==> config.mk <==
export PLATFORM = ihp-sg13g2
export DESIGN_NAME = rs232receive
export DESIGN_NICKNAME = d
export VERILOG_FILES = /design/src/rtl/rs232_pkg.sv /design/src/rtl/rs232_sync.sv /design/src/rtl/rs232receive.sv
export SDC_FILE = /design/constraint.sdc
export NUM_CORES = 1
export LEC_CHECK = 0
export BUFFER_PORTS_ARGS = -buffer_cell sg13g2_buf_2
export CAP_MARGIN = 10
export CELL_PAD_IN_SITES_DETAIL_PLACEMENT = 1
export CELL_PAD_IN_SITES_GLOBAL_PLACEMENT = 2
export CORE_UTILIZATION = 41
export DETAILED_ROUTE_END_ITERATION = 6
export GPL_ROUTABILITY_DRIVEN = 0
export PLACE_DENSITY_LB_ADDON = 0.1
export SYNTH_ARGS = -nofsm -noshare
export SYNTH_HDL_FRONTEND = slang
export SYNTH_SLANG_ARGS = --single-unit
==> constraint.sdc <==
create_clock -name clk -period 1.5 [get_ports clk]
set_clock_uncertainty 0.05 [all_clocks]
set_input_delay 0.15 -clock clk [delete_from_list [all_inputs] [get_ports clk]]
set_output_delay 0.15 -clock clk [all_outputs]
set_load 0.005 [all_outputs]
==> src/rtl/rs232_pkg.sv <==
// rtl/rs232_pkg.sv - shared constants and state encoding for the RS-232 receiver
package rs232_pkg;

  localparam logic MARK      = 1'b1;
  localparam logic START_BIT = 1'b0;
  localparam logic STOP_BIT  = 1'b1;

  localparam int DATA_BITS       = 8;
  localparam int DEFAULT_DIVISOR = 560;

  typedef enum logic [1:0] {
    IDLE  = 2'd0,
    START = 2'd1,
    DATA  = 2'd2,
    STOP  = 2'd3
  } state_t;

endpackage

==> src/rtl/rs232_sync.sv <==
// rtl/rs232_sync.sv - two-flop synchroniser on rxd plus previous-level flop for edge detect
module rs232_sync
  import rs232_pkg::*;
(
  input  logic clk,
  input  logic reset,
  input  logic rxd,
  output logic rx_s,
  output logic fall
);

  logic r_meta;
  logic r_rx_s;
  logic r_rx_d;

  // Reset to mark so a line already idle never looks like a falling edge.
  always_ff @(posedge clk) begin
    if (reset) begin
      r_meta <= MARK;
      r_rx_s <= MARK;
      r_rx_d <= MARK;
    end else begin
      r_meta <= rxd;
      r_rx_s <= r_meta;
      r_rx_d <= r_rx_s;
    end
  end

  assign rx_s = r_rx_s;
  assign fall = r_rx_d & ~r_rx_s;

endmodule

==> src/rtl/rs232receive.sv <==
// rtl/rs232receive.sv - 8N1 LSB-first serial receiver with mid-bit sampling and framing check
module rs232receive
  import rs232_pkg::*;
#(
  parameter int DIVISOR = DEFAULT_DIVISOR,
  parameter int HALF    = DIVISOR / 2
) (
  input  logic                 clk,
  input  logic                 reset,
  input  logic                 rxd,
  output logic [DATA_BITS-1:0] data,
  output logic                 data_valid,
  output logic                 framing_error,
  output logic                 busy
);

  localparam logic [15:0] LP_BIT_LAST  = 16'(DIVISOR - 1);
  localparam logic [15:0] LP_HALF_LAST = 16'(HALF - 1);
  localparam logic [2:0]  LP_LAST_IDX  = 3'(DATA_BITS - 1);

  logic w_rx_s;
  logic w_fall;

  state_t               r_state;
  logic [15:0]          r_cnt;
  logic [2:0]           r_bit_idx;
  logic [DATA_BITS-1:0] r_shift;
  logic [DATA_BITS-1:0] r_data;
  logic                 r_data_valid;
  logic                 r_framing_error;
  logic                 r_busy;

  rs232_sync u_sync (
    .clk   (clk),
    .reset (reset),
    .rxd   (rxd),
    .rx_s  (w_rx_s),
    .fall  (w_fall)
  );

  always_ff @(posedge clk) begin
    if (reset) begin
      r_state         <= IDLE;
      r_cnt           <= 16'd0;
      r_bit_idx       <= 3'd0;
      r_shift         <= '0;
      r_data          <= '0;
      r_data_valid    <= 1'b0;
      r_framing_error <= 1'b0;
      r_busy          <= 1'b0;
    end else begin
      r_data_valid    <= 1'b0;
      r_framing_error <= 1'b0;
      r_cnt           <= r_cnt + 16'd1;
      case (r_state)
        IDLE: begin
          r_cnt <= 16'd0;
          if (w_fall) begin
            r_state <= START;
            r_busy  <= 1'b1;
          end
        end
        START: begin
          // Line back high at mid start bit means a glitch, not a frame.
          if (r_cnt == LP_HALF_LAST) begin
            r_cnt <= 16'd0;
            if (w_rx_s == START_BIT) begin
              r_state   <= DATA;
              r_bit_idx <= 3'd0;
            end else begin
              r_state <= IDLE;
              r_busy  <= 1'b0;
            end
          end
        end
        DATA: begin
          if (r_cnt == LP_BIT_LAST) begin
            r_cnt     <= 16'd0;
            r_shift   <= {w_rx_s, r_shift[DATA_BITS-1:1]};
            r_bit_idx <= r_bit_idx + 3'd1;
            if (r_bit_idx == LP_LAST_IDX) r_state <= STOP;
          end
        end
        STOP: begin
          // Returning to IDLE at mid stop bit leaves half a bit to catch the next start edge.
          if (r_cnt == LP_BIT_LAST) begin
            r_cnt   <= 16'd0;
            r_state <= IDLE;
            r_busy  <= 1'b0;
            if (w_rx_s == STOP_BIT) begin
              r_data       <= r_shift;
              r_data_valid <= 1'b1;
            end else begin
              r_framing_error <= 1'b1;
            end
          end
        end
        default: begin
          r_state <= IDLE;
          r_busy  <= 1'b0;
        end
      endcase
    end
  end

  assign data          = r_data;
  assign data_valid    = r_data_valid;
  assign framing_error = r_framing_error;
  assign busy          = r_busy;

endmodule

==> flow_metrics.py, run 1 <==
metrics = {
    "place": {
        "dp_hpwl_um": 4730,
        "portBuffers": 13,
        "place_area_um2": 4220,
    },
    "synth": {
        "synthFlopType": "dfrbpq_1",
        "ys_types": 30,
        "yosysSeqAreaShare": 0.570,
        "synth_cells": 208,
        "ys_ff_latch": 43,
        "synth_warnings": 1,
        "yosys-top-cells-count": "43 x dfrbpq_1, 25 x nand2_1, 24 x nor2_1, 17 x a21oi_1, 9 x and2_1",
        "yosysTopAreaCell": "dfrbpq_1",
        "syn_avg_cell_area_um2": 17.8,
        "netlist_area_um2": 3700,
        "yosysMostFrequentCell": "dfrbpq_1",
        "synthTopCellsByArea": "dfrbpq_1 57%, nand2_1 4.9%, nor2_1 4.7%",
        "synth_top_area_frac": 0.570,
    },
    "clock_network": {
        "ctsHoldBuffers": 0,
        "clkSlewWorstSetupHoldPaths_ns": 0.04,
        "clock-sinks": 43,
        "worstSkewPairLatency_ns": 0.23,
        "cts_root_buffer": "buf_4",
        "clockBufferDepth": 2,
        "cts.htree.levels": 3,
        "cts_buffers": 9,
        "post-cts-setup-buffers": 0,
        "cts_tree": "done",
    },
    "detailed_routing": {
        "post-route-drc-count": 0,
        "wl_metal3_um": 2720,
        "avgViaCountPerCell": 5.11,
        "wl_metal2_um": 3410,
        "wl_per_cell_um": 21.0,
        "num_vias": 1491,
        "routed_wl_um": 6130,
        "first_iter_violations": 69,
        "ant_nets": 0,
        "metal4_length_um": 7,
        "dr.pass1.iters": 4,
    },
    "worst_setup_path": {
        "cp_slowest_cell": "or4_1",
        "worst-r2r-cell-count": 7,
        "crit_required_ns": 1.57,
        "cp_cell_sequence": "nand4_1, or4_1, nor2_2, nand4_1, buf_4, mux2_1, and2_1",
        "cp-start-kind": "register",
        "r2r_end": "data[7]",
        "crit_fanout": 7,
        "crit_family": "simple AND/OR/NAND/NOR gates",
        "crit_top_cell": "nand4_1",
        "critPathCaptureType": "register",
        "arrival_ns": 1.43,
        "r2r-start": "r_cnt[2]",
        "max_stage_delay_ns": 0.24,
        "path_buf_inv": 1,
        "worst-setup-path-type": "register to register",
        "r2r_slack_ns": 0.13,
    },
    "run": {
        "cap_viol_max_count": 0,
    },
    "final_layout": {
        "diodes": 0,
        "syn2layout_area_growth_pct": 19.5,
        "drive_gt1_frac": 0.110,
        "fillCellCount": 602,
        "postLayoutCellArea_um2": 4420,
        "layout.nets": 292,
    },
    "floorplan": {
        "io_pins": 14,
        "tap_cells": 0,
        "die_w_um": 130,
        "coreArea_um2": 8580,
        "row_count": 24,
        "die-area_um2": 16900,
        "die_y_um": 130,
        "start_util": 0.431,
    },
    "sta": {
        "drv_fanout": 0,
        "setup_viol": 0,
        "tightest_slew_ns": 0.392,
        "slew_headroom": 0.844,
        "clock.fmax_mhz": 731,
        "hold_viol_final": 0,
        "setup_tns_ns": 0,
        "drv_slew": 0,
        "grt_setup_unrepaired": "false",
        "period_share": 0.912,
        "fin_crit_ns": 1.37,
    },
    "global_routing": {
        "antenna_found_initial": 0,
        "grt_usage": 0.0531,
        "gr-total-overflow": 0,
        "grt_pass1_vias": 1616,
        "grt_first_pass_wirelength_um": 9860,
        "grt_max_degree": 9,
    },
    "worst_hold_path": {
        "hp-start": "rxd",
        "min_path_type": "input pin to register",
        "whs_endpoint": "u_sync.r_meta",
        "min_path_cells": 2,
    },
    "status": {
        "run_status": "completed",
    },
    "power_and_ir_drop": {
        "power_leakage_nw": 245,
        "vdd_drop_max_mv": 3.34,
        "power_density_nw_per_um2": 469,
    },
}
-- final cells by class --
cell class | count | area [µm²] | area share
Clock buffer | 9 | 131 | 0.0296
Clock inverter | 5 | 27.2 | 0.00616
Sequential cell | 43 | 2110 | 0.477
Timing Repair Buffer | 36 | 294 | 0.0665
Inverter | 8 | 43.5 | 0.00985
Multi-Input combinational cell | 148 | 1510 | 0.341
Tie cell | 43 | 312 | 0.0706
-- report_power, final --
group	switching [mW]	total (mW)	internal, mW
clock network	0.261	0.491	0.230
registers	0.00284	1.55	1.54
logic	0.0259	0.0335	0.00756
total	0.289	2.07	1.78
-- layout by cell type (no fill, tap or decap), types with 9 or more instances in the layout --
master,n
nor2_1,24
buf_2,14
buf_4,10
dfrbpq_1,43
and2_1,9
nand2_1,23
buf_1,21
inv_1,13
tiehi,43
a21oi_1,17
-- per-stage QoR --
step / setup WS [ns] / instances / utilization / power (mW) / hold slack [ns]
finish: 0.132 / 292 / 0.515 / 2.07 / 0.0335
global route: 0.00981 / 292 / 0.515 / 2.15 / 0.0154
CTS: 0.0190 / 292 / 0.511 / 2.09 / 0.0226
detailed placement: 0.0375 / 278 / 0.492 / 1.60 / 0.222
global placement: 0.0428 / 278 / 0.492 / 1.60 / 0.219
floorplan: 0.158 / 250 / - / 1.59 / 0.205
-- registers in the layout (all words and copies together), names as in the netlist, 2 cells and up --
register,flops
r_shift,8
data,8
r_state,2
r_cnt,16
r_bit_idx,3
-- worst max path at each step --
| stage | endpoint | slack, ns | startpoint | cells past startpoint |
|---|---|---|---|---|
| 2_1_floorplan | data[0] | 0.16 | r_cnt[3] | 7 |
| 3_3_place_gp | r_bit_idx[2] | 0.04 | r_cnt[14] | 7 |
| 3_5_place_dp | r_bit_idx[2] | 0.04 | r_cnt[14] | 7 |
| 4_1_cts | r_bit_idx[2] | 0.02 | r_cnt[14] | 7 |
| 5_1_grt | data[7] | 0.01 | r_cnt[2] | 7 |
| 6_report | data[7] | 0.13 | r_cnt[2] | 7 |
-- kinds of logic (layout without fill, tap and decap cells) --
group	count (synthesis)	in the layout	share of synthesized area
other	1	43	0.00196
xor gates and xnor gates	13	13	0.0510
muxes	8	8	0.0393
and+or+nand+nor	101	101	0.241
buffers and inverters	16	58	0.0299
DFF	43	43	0.570
AOI/OAI and AO/OA	26	26	0.0672
-- what timing repair did --
action,4_1_cts,5_1_grt
endpoints found under the hold margin,0,0
setup endpoints to repair,0,21
resized for setup,0,6
-- per-layer routing --
layer / vias up / track usage / share of wire
Metal5: - / 0 / 0
Metal4: 0 / 0 / 0.0011
Metal3: 2 / 0.0831 / 0.44
Metal2: 632 / 0.136 / 0.56
Metal1: 857 / - / -
Note: power is estimated with default switching activity, not from simulation.
==> run 2, diff against run 1 <==
--- a/config.mk
+++ b/config.mk
@@ -5,11 +5,12 @@
 export SDC_FILE = /design/constraint.sdc
 export NUM_CORES = 1
 export LEC_CHECK = 0
+export ABC_AREA = 1
 export BUFFER_PORTS_ARGS = -buffer_cell sg13g2_buf_2
 export CAP_MARGIN = 10
 export CELL_PAD_IN_SITES_DETAIL_PLACEMENT = 1
 export CELL_PAD_IN_SITES_GLOBAL_PLACEMENT = 2
-export CORE_UTILIZATION = 41
+export CORE_UTILIZATION = 39
 export DETAILED_ROUTE_END_ITERATION = 6
 export GPL_ROUTABILITY_DRIVEN = 0
 export PLACE_DENSITY_LB_ADDON = 0.1
==> flow_metrics.py, run 2 <==
metrics = {
    "status": {
        "run_status": "completed",
    },
    "place": {
        "portBuffers": 13,
        "place_inst": 291,
        "dp_hpwl_um": 4330,
    },
    "global_routing": {
        "gr-total-overflow": 0,
        "grt_first_pass_wirelength_um": 9490,
        "grt_pass1_vias": 1747,
        "grt_max_degree": 9,
        "antenna_found_initial": 0,
        "grt_usage": 0.0492,
    },
    "clock_network": {
        "clock-sinks": 43,
        "cts.htree.levels": 3,
        "cts_root_buffer": "buf_4",
        "clockBufferDepth": 2,
        "cts_tree": "done",
        "cts_buffers": 9,
        "clkSlewWorstSetupHoldPaths_ns": 0.04,
        "worstSkewPairLatency_ns": 0.23,
        "ctsHoldBuffers": 0,
    },
    "worst_setup_path": {
        "worst-setup-path-type": "register to register",
        "crit_required_ns": 1.55,
        "crit_fanout": 3,
        "critPathCaptureType": "register",
        "cp-start-kind": "register",
        "arrival_ns": 1.50,
        "worst-r2r-cell-count": 12,
    },
    "detailed_routing": {
        "post-route-drc-count": 0,
        "dr.pass1.iters": 4,
        "wl_metal3_um": 2570,
        "metal4_length_um": 10,
        "wl_metal2_um": 3240,
        "wl_per_cell_um": 18.6,
        "num_vias": 1552,
        "routed_wl_um": 5820,
        "avgViaCountPerCell": 4.96,
        "ant_nets": 0,
        "first_iter_violations": 45,
    },
    "floorplan": {
        "start_util": 0.414,
        "tap_cells": 0,
        "io_pins": 14,
        "die_y_um": 131,
        "coreArea_um2": 8620,
        "die-area_um2": 17100,
        "row_count": 24,
        "die_w_um": 131,
    },
    "synth": {
        "synthFlopType": "dfrbpq_1",
        "yosysMostFrequentCell": "dfrbpq_1",
        "yosysSeqAreaShare": 0.590,
        "synth_top_area_frac": 0.590,
        "yosysTopAreaCell": "dfrbpq_1",
        "synth_cells": 225,
        "syn_avg_cell_area_um2": 15.9,
        "yosys-top-cells-count": "43 x dfrbpq_1, 36 x nor2_1, 34 x inv_1, 27 x nand2_1, 23 x a21oi_1",
        "synth_warnings": 1,
        "ys_ff_latch": 43,
        "synthTopCellsByArea": "dfrbpq_1 59%, nor2_1 7.3%, a21oi_1 5.8%",
        "netlist_area_um2": 3570,
        "ys_types": 22,
    },
    "final_layout": {
        "layout.nets": 313,
        "most-common-layout-cells": "43 x tiehi, 41 x dfrbpq_1, 37 x inv_1",
        "syn2layout_area_growth_pct": 23.9,
        "top_register": "r_cnt",
        "drive_gt1_frac": 0.201,
        "largest_reg_flops": 16,
        "fin_cells": 313,
        "fin_util": 0.513,
        "diodes": 0,
        "final_common_cell": "tiehi",
    },
    "worst_hold_path": {
        "min_path_type": "input pin to register",
        "min_path_cells": 2,
    },
    "sta": {
        "period_share": 0.963,
        "setup_tns_ns": 0,
        "drv_slew": 0,
        "slew_headroom": 0.905,
        "drv_fanout": 0,
        "grt_setup_unrepaired": "true",
        "clock.fmax_mhz": 692,
        "setup_viol": 0,
        "fin_crit_ns": 1.44,
        "tightest_slew_ns": 0.239,
        "hold_viol_final": 0,
    },
    "run": {
        "cap_viol_max_count": 0,
    },
    "power_and_ir_drop": {
        "power_leakage_nw": 247,
        "power_density_nw_per_um2": 495,
        "vdd_drop_max_mv": 2.33,
    },
}
-- run 2: layout make-up --
| cell class | instances | area (µm²) |
|---|---|---|
| Fill cell | 612 | 4200 |
| Sequential cell | 43 | 2110 |
| Multi-Input combinational cell | 142 | 1340 |
| Tie cell | 43 | 312 |
| Timing Repair Buffer | 37 | 301 |
| Inverter | 34 | 200 |
| Clock buffer | 9 | 131 |
| Clock inverter | 5 | 27.2 |
-- run 2: kinds of logic (layout without fill, tap and decap cells) --
kind of cell | count (synthesis) | after routing | share of synthesized area
and+or+nand+nor | 105 | 105 | 0.251
other | 1 | 43 | 0.00203
DFF | 43 | 43 | 0.590
AOI/OAI and AO/OA | 37 | 37 | 0.0950
buffers and inverters | 39 | 85 | 0.0625
-- run 2: metrics by stage --
stage,worst slack (ns),cell area [µm²],hold slack [ns],total power [mW]
3_5_place_dp,-0.0390,4070,0.217,1.71
2_1_floorplan,0.0906,3880,0.197,1.67
4_1_cts,0.0211,4240,0.0154,2.20
3_3_place_gp,0.0144,4070,0.219,1.71
6_report,0.0558,4430,0.0267,2.19
5_1_grt,-0.0917,4430,0.00647,2.28
-- run 2: worst max-delay path, stage by stage, from the launching register on --
cell,delay [ns]
dfrbpq_2,0.19
nor2_2,0.05
nand3_1,0.12
nor4_2,0.19
buf_1,0.11
inv_1,0.03
o21ai_1,0.11
inv_1,0.07
nor2_2,0.10
nand2_2,0.08
nor2_2,0.08
a21oi_1,0.05
nor2_1,0.08
-- run 2: report_power, final --
part / switching [mW] / internal, mW
Combinational: 0.0854 / 0.0362
Clock: 0.261 / 0.230
Sequential: 0.0116 / 1.57
-- run 2: final timing paths --
kind / start / to / slack, ns
hold reg to reg: u_sync.r_meta / u_sync.rx_s / 0.23
hold / removal: rxd / u_sync.r_meta / 0.03
setup reg to reg: r_cnt[14] / r_state[1] / 0.06
setup / recovery: r_cnt[14] / r_state[1] / 0.06
-- run 2: routing by layer --
metal   part of all wire  GRT usage  vias to the layer above
Metal1                 -          -                      891
Metal2              0.56      0.120                      655
Metal3              0.44     0.0814                        6
Metal4            0.0017          0                        0
Metal5                 0          0                        -
-- run 2: what timing repair did --
item | in CTS | in global routing
setup buffers | 0 | 8
resized for setup | 1 | 32
setup endpoints to repair | 10 | 24
pin swaps | 1 | 12
==> run 3, diff against run 2 <==
--- a/config.mk
+++ b/config.mk
@@ -5,13 +5,13 @@
 export SDC_FILE = /design/constraint.sdc
 export NUM_CORES = 1
 export LEC_CHECK = 0
-export ABC_AREA = 1
-export BUFFER_PORTS_ARGS = -buffer_cell sg13g2_buf_2
+export ABC_CLOCK_PERIOD_IN_PS = 1500
 export CAP_MARGIN = 10
 export CELL_PAD_IN_SITES_DETAIL_PLACEMENT = 1
 export CELL_PAD_IN_SITES_GLOBAL_PLACEMENT = 2
-export CORE_UTILIZATION = 39
+export CORE_UTILIZATION = 42
 export DETAILED_ROUTE_END_ITERATION = 6
+export DONT_BUFFER_PORTS = 1
 export GPL_ROUTABILITY_DRIVEN = 0
 export PLACE_DENSITY_LB_ADDON = 0.1
 export SYNTH_ARGS = -nofsm -noshare
==> flow_metrics.py, run 3 (same netlist as run 1, synthesis figures left out) <==
metrics = {
    "worst_setup_path": {
        "critPathCaptureType": "register",
        "max_stage_delay_ns": 0.23,
        "r2r_slack_ns": 0.08,
        "r2r-start": "r_cnt[3]",
        "r2r_end": "r_bit_idx[1]",
        "arrival_ns": 1.47,
        "crit_fanout": 5,
        "worst-r2r-cell-count": 8,
        "cp_cell_sequence": "nand4_1, or4_1, buf_1, nor3_2, buf_1, and4_1, a21oi_1, a21oi_1",
        "worst-setup-path-type": "register to register",
        "cp_slowest_cell": "dfrbpq_1",
        "cp-start-kind": "register",
        "crit_required_ns": 1.54,
    },
    "global_routing": {
        "grt_pass1_vias": 1644,
        "grt_usage": 0.0540,
        "grt_first_pass_wirelength_um": 10000,
        "gr-total-overflow": 0,
        "antenna_found_initial": 0,
        "grt_max_degree": 19,
    },
    "sta": {
        "setup_viol": 0,
        "clock.fmax_mhz": 703,
        "worst_slack_ns": 0.0769,
        "fin_crit_ns": 1.42,
        "hold_viol_final": 0,
        "period_share": 0.949,
        "slew_headroom": 0.845,
        "tightest_slew_ns": 0.389,
        "drv_fanout": 0,
        "setup_tns_ns": 0,
        "drv_slew": 0,
    },
    "final_layout": {
        "most-common-layout-cells": "43 x tiehi, 40 x dfrbpq_1, 25 x nand2_1",
        "layout.nets": 278,
        "fillCellCount": 594,
        "final_common_cell": "tiehi",
        "diodes": 0,
        "syn2layout_area_growth_pct": 16.4,
        "top_register": "r_cnt",
        "drive_gt1_frac": 0.0647,
        "largest_reg_flops": 16,
    },
    "floorplan": {
        "coreArea_um2": 8450,
        "io_pins": 14,
        "die_w_um": 129,
        "start_util": 0.438,
        "die-area_um2": 16600,
        "die_y_um": 129,
        "row_count": 24,
        "tap_cells": 0,
    },
    "place": {
        "dp_hpwl_um": 4640,
        "portBuffers": 0,
        "pre_cts_ws_ns": -0.0156,
    },
    "clock_network": {
        "cts.htree.levels": 3,
        "clock-sinks": 43,
        "clkSlewWorstSetupHoldPaths_ns": 0.05,
        "cts_root_buffer": "buf_4",
        "clockBufferDepth": 2,
        "cts_buffers": 9,
        "worstSkewPairLatency_ns": 0.22,
        "cts_tree": "done",
    },
    "power_and_ir_drop": {
        "p_sw_mw": 0.288,
        "p_int_mw": 1.78,
        "power_density_nw_per_um2": 481,
        "p_clk_frac": 0.236,
        "switching_share": 0.139,
        "vdd_drop_max_mv": 3.35,
        "power_leakage_nw": 243,
        "power.combinational.fraction": 0.016,
        "p_seq_frac": 0.747,
    },
    "worst_hold_path": {
        "whs_endpoint": "r_state[0]",
        "hp-start": "reset",
        "min_path_type": "input pin to register",
        "min_path_cells": 3,
    },
    "detailed_routing": {
        "first_iter_violations": 50,
        "wl_metal3_um": 2720,
        "metal4_length_um": 61,
        "wl_per_cell_um": 21.9,
        "num_vias": 1513,
        "dr.pass1.iters": 4,
        "routed_wl_um": 6090,
        "post-route-drc-count": 0,
        "ant_nets": 0,
        "wl_metal2_um": 3310,
        "avgViaCountPerCell": 5.44,
    },
    "status": {
        "run_status": "completed",
    },
    "run": {
        "cap_viol_max_count": 0,
    },
}
[run 3: layout make-up]
class | instances | area (µm²) | area share
Multi-Input combinational cell | 148 | 1500 | 0.347
Clock buffer | 9 | 131 | 0.0303
Timing Repair Buffer | 22 | 185 | 0.0430
Sequential cell | 43 | 2110 | 0.491
Tie cell | 43 | 312 | 0.0725
Inverter | 8 | 43.5 | 0.0101
Clock inverter | 5 | 27.2 | 0.00632
[run 3: how the worst max path moves through the flow]
stage | startpoint | endpoint | slack, ns | cells after the start
after global placement | r_cnt[14] | r_bit_idx[2] | 0.03 | 7
after global routing | r_cnt[3] | r_bit_idx[1] | -0.02 | 8
after floorplan | r_cnt[3] | data[0] | 0.16 | 7
after CTS | r_cnt[6] | r_bit_idx[2] | 0.002 | 7
final | r_cnt[3] | r_bit_idx[1] | 0.08 | 8
after detailed placement | r_cnt[3] | data[6] | -0.02 | 7
[run 3: through the flow]
stage	power (mW)	instances	hold slack, ns	cell area (µm²)	util
3_3_place_gp	1.59	257	0.163	4040	0.479
6_report	2.07	278	0.0310	4310	0.510
2_1_floorplan	1.59	250	0.205	4000	-
3_5_place_dp	1.59	257	0.165	4040	0.479
5_1_grt	2.13	278	0.0178	4310	0.510
4_1_cts	2.09	273	0.0240	4250	0.503
[run 3: layer usage]
metal | share of wire | track usage
Metal5 | 0 | 0
Metal4 | 0.010 | 0
Metal3 | 0.45 | 0.0851
Metal2 | 0.54 | 0.137
[run 3: what timing repair did]
| action | 4_1_cts | 5_1_grt |
|---|---|---|
| setup buffers | 0 | 2 |
| hold buffers | 2 | 0 |
| gates resized for setup | 2 | 5 |
| pin swaps | 0 | 5 |
| hold endpoints to repair | 18 | 0 |
| endpoints found under the setup margin | 7 | 21 |
[run 3: power groups by stage]
| stage | clock network (mW) | registers, mW | logic (mW) |
|---|---|---|---|
| 2_1_floorplan | 0 | 1.57 | 0.0240 |
| 3_3_place_gp | 0 | 1.57 | 0.0228 |
| 3_5_place_dp | 0 | 1.57 | 0.0232 |
| 4_1_cts | 0.508 | 1.55 | 0.0307 |
| 5_1_grt | 0.547 | 1.55 | 0.0405 |
| 6_report | 0.489 | 1.55 | 0.0340 |
[run 3: critical path, delay by kind of cell, from the launching register on]
family	cells	cell delay, ns
buffers and inverters	2	0.23
flip-flops	1	0.23
AND/OR/NAND/NOR	4	0.65
AO/OA/AOI/OAI	2	0.14
